$ cat src/rtl/hazard_stall_ctrl_pkg.sv
// Shared definitions for the pipeline stall sequencer:
// FSM state encoding and the zero-register constant.
package hazard_stall_ctrl_pkg;

  typedef enum logic {
    ST_RUN     = 1'b0,
    ST_MD_WAIT = 1'b1
  } state_e;

  localparam logic [4:0] REG_ZERO = 5'd0;

endpackage

$ cat src/rtl/hazard_stall_ctrl_sat_counter.sv
// Saturating up-counter with async active-high clear.
// Ports: clk, clr, inc (count enable), count (holds at all-ones).
module sat_counter #(
  parameter int CNT_W = 16
) (
  input  logic             clk,
  input  logic             clr,
  input  logic             inc,
  output logic [CNT_W-1:0] count
);

  always_ff @(posedge clk or posedge clr) begin
    if (clr) begin
      count <= '0;
    end else if (inc && (count != {CNT_W{1'b1}})) begin
      count <= count + 1'b1;
    end
  end

endmodule

$ cat src/rtl/hazard_stall_ctrl.sv
// Central pipeline sequencer: load-use, branch squash, fetch wait, MUL/DIV stall.
// Ports: clk, clr (async reset), ID/EX hazard inputs -> pc/IF-ID/ID-EX/EX controls, stall_cycles.
module hazard_stall_ctrl
  import hazard_stall_ctrl_pkg::*;
#(
  parameter int MD_LATENCY = 4,
  parameter int CNT_W      = 16
) (
  input  logic             clk,
  input  logic             clr,
  input  logic [4:0]       id_rs,
  input  logic [4:0]       id_rt,
  input  logic             id_uses_rs,
  input  logic             id_uses_rt,
  input  logic             ex_mem_read,
  input  logic [4:0]       ex_rt,
  input  logic             ex_branch_taken,
  input  logic             md_start,
  input  logic             imem_ready,
  output logic             pc_en,
  output logic             if_id_stall,
  output logic             if_id_flush,
  output logic             id_ex_flush,
  output logic             ex_stall,
  output logic [CNT_W-1:0] stall_cycles
);

  localparam int MD_CNT_W = $clog2(MD_LATENCY);

  state_e              state, state_nxt;
  logic [MD_CNT_W-1:0] md_cnt, md_cnt_nxt;
  logic                load_use;

  assign load_use = ex_mem_read && (ex_rt != REG_ZERO) &&
                    ((id_uses_rs && (id_rs == ex_rt)) ||
                     (id_uses_rt && (id_rt == ex_rt)));

  always_ff @(posedge clk or posedge clr) begin
    if (clr) begin
      state  <= ST_RUN;
      md_cnt <= '0;
    end else begin
      state  <= state_nxt;
      md_cnt <= md_cnt_nxt;
    end
  end

  always_comb begin
    state_nxt   = state;
    md_cnt_nxt  = md_cnt;
    pc_en       = 1'b1;
    if_id_stall = 1'b0;
    if_id_flush = 1'b0;
    id_ex_flush = 1'b0;
    ex_stall    = 1'b0;
    if (clr) begin
      pc_en       = 1'b0;
      if_id_flush = 1'b1;
      id_ex_flush = 1'b1;
    end else begin
      unique case (state)
        ST_RUN: begin
          if (ex_branch_taken) begin
            if_id_flush = 1'b1;
            id_ex_flush = 1'b1;
          end else if (md_start) begin
            pc_en       = 1'b0;
            if_id_stall = 1'b1;
            ex_stall    = 1'b1;
            md_cnt_nxt  = MD_CNT_W'(MD_LATENCY - 1);
            state_nxt   = ST_MD_WAIT;
          end else if (load_use) begin
            pc_en       = 1'b0;
            if_id_stall = 1'b1;
            id_ex_flush = 1'b1;
          end else if (!imem_ready) begin
            pc_en       = 1'b0;
            if_id_flush = 1'b1;
          end
        end
        ST_MD_WAIT: begin
          pc_en       = 1'b0;
          if_id_stall = 1'b1;
          ex_stall    = 1'b1;
          md_cnt_nxt  = md_cnt - 1'b1;
          if (md_cnt == MD_CNT_W'(1)) begin
            state_nxt = ST_RUN;
          end
        end
        default: state_nxt = ST_RUN;
      endcase
    end
  end

  sat_counter #(
    .CNT_W(CNT_W)
  ) u_stall_cnt (
    .clk  (clk),
    .clr  (clr),
    .inc  (!pc_en),
    .count(stall_cycles)
  );

endmodule

$ cat config.mk
export PLATFORM = asap7
export DESIGN_NAME = hazard_stall_ctrl
export DESIGN_NICKNAME = d
export VERILOG_FILES = /design/src/rtl/hazard_stall_ctrl_pkg.sv /design/src/rtl/hazard_stall_ctrl_sat_counter.sv /design/src/rtl/hazard_stall_ctrl.sv
export SDC_FILE = /design/constraint.sdc
export NUM_CORES = 1
export LEC_CHECK = 0
export BUFFER_PORTS_ARGS = -buffer_cell BUFx4_ASAP7_75t_R
export CAP_MARGIN = 30
export CORE_MARGIN = 1
export CORE_UTILIZATION = 45
export CORNER = BC
export DETAILED_ROUTE_END_ITERATION = 10
export PLACE_DENSITY_LB_ADDON = 0.12
export SLEW_MARGIN = 20
export SYNTH_ARGS = -nofsm -noshare
export SYNTH_HDL_FRONTEND = slang
export SYNTH_HIERARCHICAL = 1
export SYNTH_MINIMUM_KEEP_SIZE = 0
export SYNTH_SLANG_ARGS = --single-unit
$ cat constraint.sdc
# times in ps, capacitances in fF
create_clock -name clk -period 570 [get_ports clk]
set_input_delay 57 -clock clk [delete_from_list [all_inputs] [get_ports clk]]
set_output_delay 57 -clock clk [all_outputs]
set_load 1 [all_outputs]
==> flow_metrics.env, run 1 <==
export IMPL_outcome="complete, no violations"
export IMPL_crit_end="if_id_flush"
export IMPL_worstRegToRegCells=6
export IMPL_grt_max_degree=17
export IMPL_async_reset_ff_share_pct=100
export IMPL_worst_path_max_delay_cell="AO21x2"
export IMPL_wl_um=354
export IMPL_netlist_instances=139
export IMPL_htreeDepth=1
export IMPL_synthDistinctLibCells=27
export IMPL_maxSlewViolCount=0
export IMPL_synth_warnings=33
export IMPL_layout_drive_gt1_share_pct=45.3
export IMPL_finalSetupTns_ps=0
export IMPL_rows=23
export IMPL_insertion_delay_ps=34
export IMPL_die_h_um=8.53
export IMPL_fin_hold_ws_ps=31.8
export IMPL_drt_iter0_markers=18
export IMPL_cts_resized_gates=0
export IMPL_grt_pass1_wl_um=603
export IMPL_vias=1440
export IMPL_holdBufCountCts=0
export IMPL_ys_seq_area_share_pct=37.6
export IMPL_cpMostUsedCell="BUFx4"
export IMPL_fp_coreArea_um2=40.2
export IMPL_multi_input_area_um2=10.6
export IMPL_synthToLayoutAreaGrowth_pct=35.0
export IMPL_ant_nets=0
export IMPL_gp_congestion=0.508
export IMPL_rrSetupSlack_ps=354
export IMPL_hold_class="input port to asynchronous set/reset pin"
export IMPL_ff_latch_area_um2=7.20
export IMPL_fillers=227
export IMPL_dr_pass1_iters=4
export IMPL_grt_pass1_vias=1424
export IMPL_clkTransAtPathRegs_ps=26
export IMPL_cts_tree="done"
export IMPL_cts_sinks=19
export IMPL_dieArea_um2=72.7
export IMPL_skew_ps=3.17
export IMPL_tightest_slew_ps=101
export IMPL_r2r_end="u_stall_cnt/count[14]$_DFFE_PP0P_"
export IMPL_hpwl_um=303
export IMPL_maxCapViolations=0
export IMPL_crit_path_start="ex_rt[2]"
export IMPL_path_class="input port to primary output"
export IMPL_arrival_ps=195
export IMPL_grt_overflow=0
export IMPL_crit_path_end_kind="primary output"
export IMPL_drc=0
export IMPL_portBuffers=43
export IMPL_cp_top_family="simple AND/OR/NAND/NOR gates"
export IMPL_postCtsSetupBuffers=0
export IMPL_power_density_nw_per_um2=11600
export IMPL_slowest_delay_ps=23
export IMPL_cts_buffer_depth=2
export IMPL_synth_flop_cell="DFFASRHQNx1"
export IMPL_setup_viol=0
export IMPL_max_freq_mhz=3970
export IMPL_crit_chain="BUFx4, XNOR2x2, AND4x1, AND3x1, OAI21x1, AO21x2, BUFx4"
export IMPL_fin_nets=225
export IMPL_fin_crit_sh_pct=44.2
export IMPL_synth_area_um2=19.2
export IMPL_antenna_cells=0
export IMPL_crit_buf_inv=2
export IMPL_p_leak_nw=15.7
export IMPL_worstPathRequired_ps=513
export IMPL_avgViaCountPerCell=5.83
export IMPL_reg2reg_from="state$_DFFE_PP0N_"
export IMPL_final_hold_viol_count=0
export IMPL_root_buffer="BUFx2"
export IMPL_rsz0062_at_grt="false"
export IMPL_start_util_pct=47.6
export IMPL_fp_dieW_um=8.53
export IMPL_routedWlPerCell_um=1.43
export IMPL_ys_ff_latch=19
export IMPL_grtUsageTotal_pct=6.66
export IMPL_peakVddDrop_v=0.00312
export IMPL_maxSlewHeadroom_pct=68.6
export IMPL_pin_count=44
export IMPL_period_needed_ps=252
export IMPL_crit_fanout=5
export IMPL_syn_avg_cell_area_um2=0.138
export IMPL_numCtsBuffers=3
export IMPL_cp_start_kind="input port"
export IMPL_cp_num_cells=7
==> layout by cell type (no fill, tap or decap), drive strengths merged <==
master,n
AND2,1
AND3,8
AND4,3
AO21,3
AO22,1
AOI21,4
BUF,47
DFFASRHQN,19
INV,25
NOR2,7
NOR3,1
OA21,8
OA211,2
OA22,1
OAI21,2
OR2,6
OR3,10
OR4,8
OR5,4
TIEHI,19
XNOR2,22
==> per-layer routing <==
metal / share of wire, % / wire (um) / vias up / GRT usage (%)
M3: 51 / 182 / 84 / 13.7
M4: 9.3 / 33 / 28 / 3.19
M7: 0 / 0 / - / 0
M1: - / - / 564 / -
M6: 0 / 0 / 0 / 0
M2: 34 / 119 / 764 / 12.9
M5: 5.4 / 19 / 0 / 2.79
==> synth_stat cells, drive strengths merged, types with 3 or more instances <==
library cell / number / area (um^2)
AND4: 3 / 0.306
XNOR2: 22 / 3.59
DFFASRHQN: 19 / 7.20
OR4: 8 / 0.860
AND3: 8 / 0.700
OA21: 8 / 0.816
OR2: 6 / 0.554
NOR2: 7 / 0.612
AO21: 3 / 0.292
OR3: 10 / 0.919
OR5: 4 / 0.467
AOI21: 4 / 0.467
INV: 25 / 1.09
==> through the flow <==
step | total power, mW | cell area (um^2) | setup WS, ps | util (%) | instances
final | 0.300 | 25.9 | 318 | 64.3 | 247
after global routing | 0.310 | 25.9 | 314 | 64.3 | 247
after CTS | 0.301 | 25.9 | 318 | 64.3 | 247
after detailed placement | 0.267 | 25.4 | 285 | 63.2 | 243
after global placement | 0.265 | 25.4 | 290 | 63.2 | 243
after floorplan | 0.217 | 19.9 | 315 | - | 156
==> worst min path at each step <==
stage | from | end | slack (ps) | cells past startpoint
after floorplan | u_stall_cnt/count[15]$_DFFE_PP0P_ | u_stall_cnt/count[15]$_DFFE_PP0P_ | 38 | 1
after global placement | u_stall_cnt/count[15]$_DFFE_PP0P_ | u_stall_cnt/count[15]$_DFFE_PP0P_ | 39 | 1
after detailed placement | u_stall_cnt/count[15]$_DFFE_PP0P_ | u_stall_cnt/count[15]$_DFFE_PP0P_ | 41 | 1
after CTS | clr | md_cnt[0]$_DFFE_PP0P_ | 31 | 2
after global routing | clr | md_cnt[1]$_DFFE_PP0P_ | 32 | 2
final | clr | md_cnt[0]$_DFFE_PP0P_ | 32 | 2
==> cell type report <==
class	count	area share (%)
Clock buffer	4	1.75
Sequential cell	19	27.8
Tap cell	46	5.18
Timing Repair Buffer	43	17.0
Tie cell	19	3.21
Inverter	25	4.23
Multi-Input combinational cell	91	40.8
==> sequential cells by signal, summed over array words and instances, names as in the netlist <==
register,flops
u_stall_cnt/count,16
md_cnt,2
state,1
==> logic make-up (layout without fill, tap and decap cells) <==
| logic type | Yosys count | count (layout) | synth area share (%) |
|---|---|---|---|
| simple gates | 48 | 48 | 24.3 |
| buf+inv | 27 | 72 | 6.84 |
| xor+xnor | 22 | 22 | 18.7 |
| compound gates | 21 | 21 | 12.1 |
| flops | 19 | 19 | 37.6 |
| other cells | 2 | 19 | 0.456 |
==> where the power goes <==
part	switching (mW)	internal, mW	total [mW]
logic	0.0638	0.0965	0.160
registers	0.0237	0.0805	0.104
clock network	0.0160	0.0190	0.0350
Power figures use the tool's default switching activity.
==> run 2, diff against run 1 <==
==> constraint.sdc (replaced) <==
# times in ps, capacitances in fF
create_clock -name clk -period 252 [get_ports clk]
set_input_delay 25.2 -clock clk [delete_from_list [all_inputs] [get_ports clk]]
set_output_delay 25.2 -clock clk [all_outputs]
set_load 1 [all_outputs]
==> run 2 against run 1 <==
Compared with the run above:
- critical path depth decreased by 1
- sequential share of layout area fell by 0.26 points
- sequential power rose by 130%
- clock power grew 130%
- critical path type is now register to register
==> flow_metrics.env, run 2 (synthesis gave the netlist of run 1 again) <==
export IMPL_outcome="complete, no violations"
export IMPL_top_layer_used="M5"
export IMPL_reg2reg_from="state$_DFFE_PP0N_"
export IMPL_portBuffers=43
export IMPL_avgViaCountPerCell=5.79
export IMPL_cts_tree="done"
export IMPL_setup_viol=0
export IMPL_drc=0
export IMPL_root_buffer="BUFx2"
export IMPL_cp_start_kind="register"
export IMPL_final_cell_mix="BUFx4, INVx1, DFFASRHQNx1, TIEHIx1, XNOR2x2"
export IMPL_grt_pass1_vias=1521
export IMPL_worst_path_max_delay_cell="DFFASRHQNx1"
export IMPL_m3RoutedLength_um=194
export IMPL_p_leak_nw=16.0
export IMPL_wl_m2_um=116
export IMPL_top_register="u_stall_cnt/count"
export IMPL_drt_iter0_markers=16
export IMPL_tightest_slew_ps=100
export IMPL_wl_m4_um=30
export IMPL_layout_drive_gt1_share_pct=46.1
export IMPL_antenna_cells=0
export IMPL_period_needed_ps=204
export IMPL_die_h_um=8.53
export IMPL_crit_path_end_kind="register"
export IMPL_dr_pass1_iters=3
export IMPL_rrSetupSlack_ps=48
export IMPL_routedWlPerCell_um=1.47
export IMPL_grt_max_degree=17
export IMPL_peakVddDrop_v=0.00730
export IMPL_synthToLayoutAreaGrowth_pct=36.3
export IMPL_hpwl_um=311
export IMPL_numCtsBuffers=3
export IMPL_gp_congestion=0.502
export IMPL_rsz0062_at_grt="false"
export IMPL_start_util_pct=47.6
export IMPL_dpl_cell_count=245
export IMPL_cts_resized_gates=0
export IMPL_worstPathRequired_ps=276
export IMPL_fin_crit_sh_pct=80.9
export IMPL_slowest_delay_ps=66
export IMPL_finalSetupTns_ps=0
export IMPL_skew_ps=3.35
export IMPL_htreeDepth=1
export IMPL_worstRegToRegCells=6
export IMPL_reg_top3="u_stall_cnt/count (16), md_cnt (2), state (1)"
export IMPL_final_hold_viol_count=0
export IMPL_path_class="register to register"
export IMPL_layout_commonest_cell="BUFx4"
export IMPL_fp_coreArea_um2=40.2
export IMPL_ant_nets=0
export IMPL_grtUsageTotal_pct=6.79
export IMPL_power_density_nw_per_um2=26000
export IMPL_crit_fanout=10
export IMPL_r2r_end="u_stall_cnt/count[14]$_DFFE_PP0P_"
export IMPL_clkTransAtPathRegs_ps=26
export IMPL_cts_sinks=19
export IMPL_final_core_util_pct=64.9
export IMPL_crit_chain="AND3x1, AOI21x1, INVx1, OR3x1, OR5x1, XNOR2x1"
export IMPL_power_total_mw=0.680
export IMPL_hold_class="input port to asynchronous set/reset pin"
export IMPL_maxSlewHeadroom_pct=68.7
export IMPL_grt_overflow=0
export IMPL_wl_um=368
export IMPL_cts_buffer_depth=2
export IMPL_rows=23
export IMPL_max_freq_mhz=4910
export IMPL_grt_pass1_wl_um=615
export IMPL_insertion_delay_ps=35
export IMPL_pin_count=44
export IMPL_vias=1448
export IMPL_largest_reg_flops=16
export IMPL_maxSlewViolCount=0
export IMPL_fin_nets=228
export IMPL_instances_no_fill=250
export IMPL_arrival_ps=228
export IMPL_fp_dieW_um=8.53
export IMPL_dieArea_um2=72.7
export IMPL_maxCapViolations=0
run 2: worst max-delay path, delay by kind of cell (launching register included):
kind,cells,cell delay [ps]
AO/OA/AOI/OAI,1,12
flip-flops,1,66
buffers and inverters,1,15
AND/OR/NAND/NOR,3,88
XOR/XNOR,1,10
run 2: metal layers:
layer / GRT usage [%] / up-vias
M4: 2.84 / 31
M7: 0 / -
M5: 3.78 / 0
M1: - / 568
M3: 14.5 / 71
M6: 0 / 0
M2: 12.1 / 778
run 2: worst max-delay path by stage:
stage	endpoint	slack [ps]	start
after floorplan	u_stall_cnt/count[14]$_DFFE_PP0P_	28	id_rs[3]
after global placement	u_stall_cnt/count[14]$_DFFE_PP0P_	22	ex_rt[3]
after detailed placement	u_stall_cnt/count[14]$_DFFE_PP0P_	19	ex_rt[3]
after CTS	u_stall_cnt/count[10]$_DFFE_PP0P_	49	state$_DFFE_PP0N_
after global routing	u_stall_cnt/count[10]$_DFFE_PP0P_	43	state$_DFFE_PP0N_
final	u_stall_cnt/count[14]$_DFFE_PP0P_	48	state$_DFFE_PP0N_
run 2: area by class of cell:
type	instances	area, um^2
Sequential cell	19	7.20
Tie cell	19	0.831
Inverter	25	1.09
Clock buffer	4	0.452
Tap cell	46	1.34
Timing Repair Buffer	46	4.64
Fill cell	222	14.1
Multi-Input combinational cell	91	10.6
run 2: power by group:
part / internal (mW) / leakage (nW) / switching (mW)
combinational: 0.220 / 13.3 / 0.145
clock: 0.0429 / 0.359 / 0.0370
sequential: 0.182 / 2.33 / 0.0534
total: 0.445 / 16.0 / 0.235
run 2: stage by stage:
stage	area, um^2	hold slack (ps)	worst slack [ps]
final	26.1	10.1	48.2
after global routing	26.1	10.4	42.9
after CTS	26.1	9.95	48.9
after detailed placement	25.6	40.0	19.1
after global placement	25.6	39.7	22.3
after floorplan	19.9	20.9	28.3
run 2: what timing repair did:
action,CTS,global route
hold endpoints to repair,3,0
hold buffers,1,0
setup buffers,0,0
endpoints found under the setup margin,0,0
==> run 3, diff against run 2 <==
==> constraint.sdc (replaced) <==
# times in ps, capacitances in fF
create_clock -name clk -period 200 [get_ports clk]
set_input_delay 20 -clock clk [delete_from_list [all_inputs] [get_ports clk]]
set_output_delay 20 -clock clk [all_outputs]
set_load 1 [all_outputs]
==> run 3 against run 2 <==
Compared with the run above:
- sequential share of layout area is 0.92 points lower
- final cell count is 4.0% higher
- clock skew is 0.12 ps higher
- critical path depth is 1 lower
- critical path type is now register to primary output
- largest power group unchanged
- highest routed layer unchanged
==> flow_metrics.env, run 3 (synthesis gave the netlist of run 1 again) <==
export IMPL_grt_max_degree=17
export IMPL_p_seq_share_pct=31.7
export IMPL_rsz0062_at_grt="false"
export IMPL_fillers=239
export IMPL_pin_count=44
export IMPL_path_class="register to primary output"
export IMPL_p_leak_nw=16.9
export IMPL_fp_dieW_um=8.53
export IMPL_crit_path_end_kind="primary output"
export IMPL_post_place_ws_ps=-22.4
export IMPL_cts_sinks=19
export IMPL_slowest_delay_ps=51
export IMPL_largest_reg_flops=16
export IMPL_vias=1493
export IMPL_layout_drive_gt1_share_pct=49.1
export IMPL_crit_chain="BUFx3, OA21x2, NOR2x1, AOI21x1, BUFx4"
export IMPL_period_needed_ps=192
export IMPL_rrSetupSlack_ps=19
export IMPL_wl_um=377
export IMPL_numCtsBuffers=3
export IMPL_power_total_mw=0.893
export IMPL_multi_input_area_um2=10.6
export IMPL_cts_resized_gates=0
export IMPL_setup_ws_ps=7.60
export IMPL_arrival_ps=172
export IMPL_p_int_mw=0.589
export IMPL_rows=23
export IMPL_cp_top_family="flip-flops"
export IMPL_grt_pass1_wl_um=625
export IMPL_fin_crit_sh_pct=96.2
export IMPL_ant_nets=0
export IMPL_die_h_um=8.53
export IMPL_peakVddDrop_v=0.0102
export IMPL_cp_start_kind="register"
export IMPL_grt_pass1_vias=1488
export IMPL_cts_buffer_depth=2
export IMPL_grtUsageTotal_pct=6.93
export IMPL_drc=0
export IMPL_hpwl_um=326
export IMPL_power_density_nw_per_um2=33100
export IMPL_outcome="complete, no violations"
export IMPL_p_switching_mw=0.305
export IMPL_final_hold_viol_count=0
export IMPL_dr_pass1_iters=2
export IMPL_maxSlewHeadroom_pct=69.0
export IMPL_reg_top3="u_stall_cnt/count (16), md_cnt (2), state (1)"
export IMPL_top_register="u_stall_cnt/count"
export IMPL_fin_nets=238
export IMPL_postCtsSetupBuffers=0
export IMPL_drt_iter0_markers=14
export IMPL_htreeDepth=1
export IMPL_worstPathRequired_ps=180
export IMPL_maxSlewViolCount=0
export IMPL_clkTransAtPathRegs_ps=26
export IMPL_holdBufCountCts=0
export IMPL_root_buffer="BUFx2"
export IMPL_setup_viol=0
export IMPL_fp_coreArea_um2=40.2
export IMPL_cts_tree="done"
export IMPL_switching_share_pct=34.1
export IMPL_routedWlPerCell_um=1.45
export IMPL_gp_congestion=0.490
export IMPL_grt_overflow=0
export IMPL_combinationalPowerShare_pct=57.0
export IMPL_skew_ps=3.47
export IMPL_crit_buf_inv=2
export IMPL_tightest_slew_ps=99.1
export IMPL_synthToLayoutAreaGrowth_pct=41.0
export IMPL_worst_path_max_delay_cell="DFFASRHQNx1"
export IMPL_layout_commonest_cell="BUFx4"
export IMPL_start_util_pct=47.6
export IMPL_antenna_cells=0
export IMPL_dieArea_um2=72.7
export IMPL_ff_latch_area_um2=7.20
export IMPL_avgViaCountPerCell=5.74
export IMPL_final_cell_mix="BUFx4, INVx1, DFFASRHQNx1, TIEHIx1, XNOR2x2"
export IMPL_maxCapViolations=0
export IMPL_clkPwrFrac_pct=11.3
export IMPL_hold_class="input port to asynchronous set/reset pin"
export IMPL_portBuffers=43
export IMPL_max_freq_mhz=5200
export IMPL_crit_fanout=7
export IMPL_insertion_delay_ps=35
run 3: cell type report:
type                            instances  share of cell area [%]
Tap cell                               46                    4.96
Timing Repair Buffer                   56                    20.4
Inverter                               25                    4.10
Multi-Input combinational cell         91                    39.1
Tie cell                               19                    3.07
Clock buffer                            4                    1.67
Sequential cell                        19                    26.6
run 3: final timing paths:
kind                                                    from                                 to  cells after the start
max                                        state$_DFFE_PP0N_                        id_ex_flush                      5
min                                                      clr                  state$_DFFE_PP0N_                      3
max reg2reg                u_stall_cnt/count[10]$_DFFE_PP0P_   u_stall_cnt/count[4]$_DFFE_PP0P_                      4
min reg2reg                u_stall_cnt/count[15]$_DFFE_PP0P_  u_stall_cnt/count[15]$_DFFE_PP0P_                      1
max in group asynchronous                                clr   u_stall_cnt/count[2]$_DFFE_PP0P_                      2
min in group clk                                         clr                  state$_DFFE_PP0N_                      2
run 3: power by group through the flow:
stage	Combinational [mW]	Clock, mW	Sequential, mW
after floorplan	0.333	0	0.288
after global placement	0.505	0	0.287
after detailed placement	0.511	0	0.289
after CTS	0.513	0.102	0.284
after global routing	0.530	0.105	0.289
final	0.509	0.101	0.284
run 3: through the flow:
step | util [%] | area (um^2) | hold slack [ps] | setup TNS, ps | instances
floorplan | - | 19.9 | 15.7 | -59.6 | 156
finish | 67.2 | 27.0 | 5.46 | 0 | 260
CTS | 67.2 | 27.0 | 5.35 | 0 | 260
global placement | 66.1 | 26.6 | 39.5 | -131 | 256
global route | 67.2 | 27.0 | 5.80 | 0 | 260
detailed placement | 66.1 | 26.6 | 40.0 | -148 | 256
run 3: worst register-to-register path, stage delays in order (launching register included):
cell,delay [ps]
DFFASRHQNx1,53
OR4x2,42
OR4x2,37
AND3x1,17
XNOR2x2,21
run 3: routing by layer:
layer	GRT usage (%)	wire length (um)	share of wire [%]
M2	12.9	125	33
M3	15.0	195	52
M4	2.78	32	8.5
M5	3.22	23	6.1
M6	0	0	0
M7	0	0	0
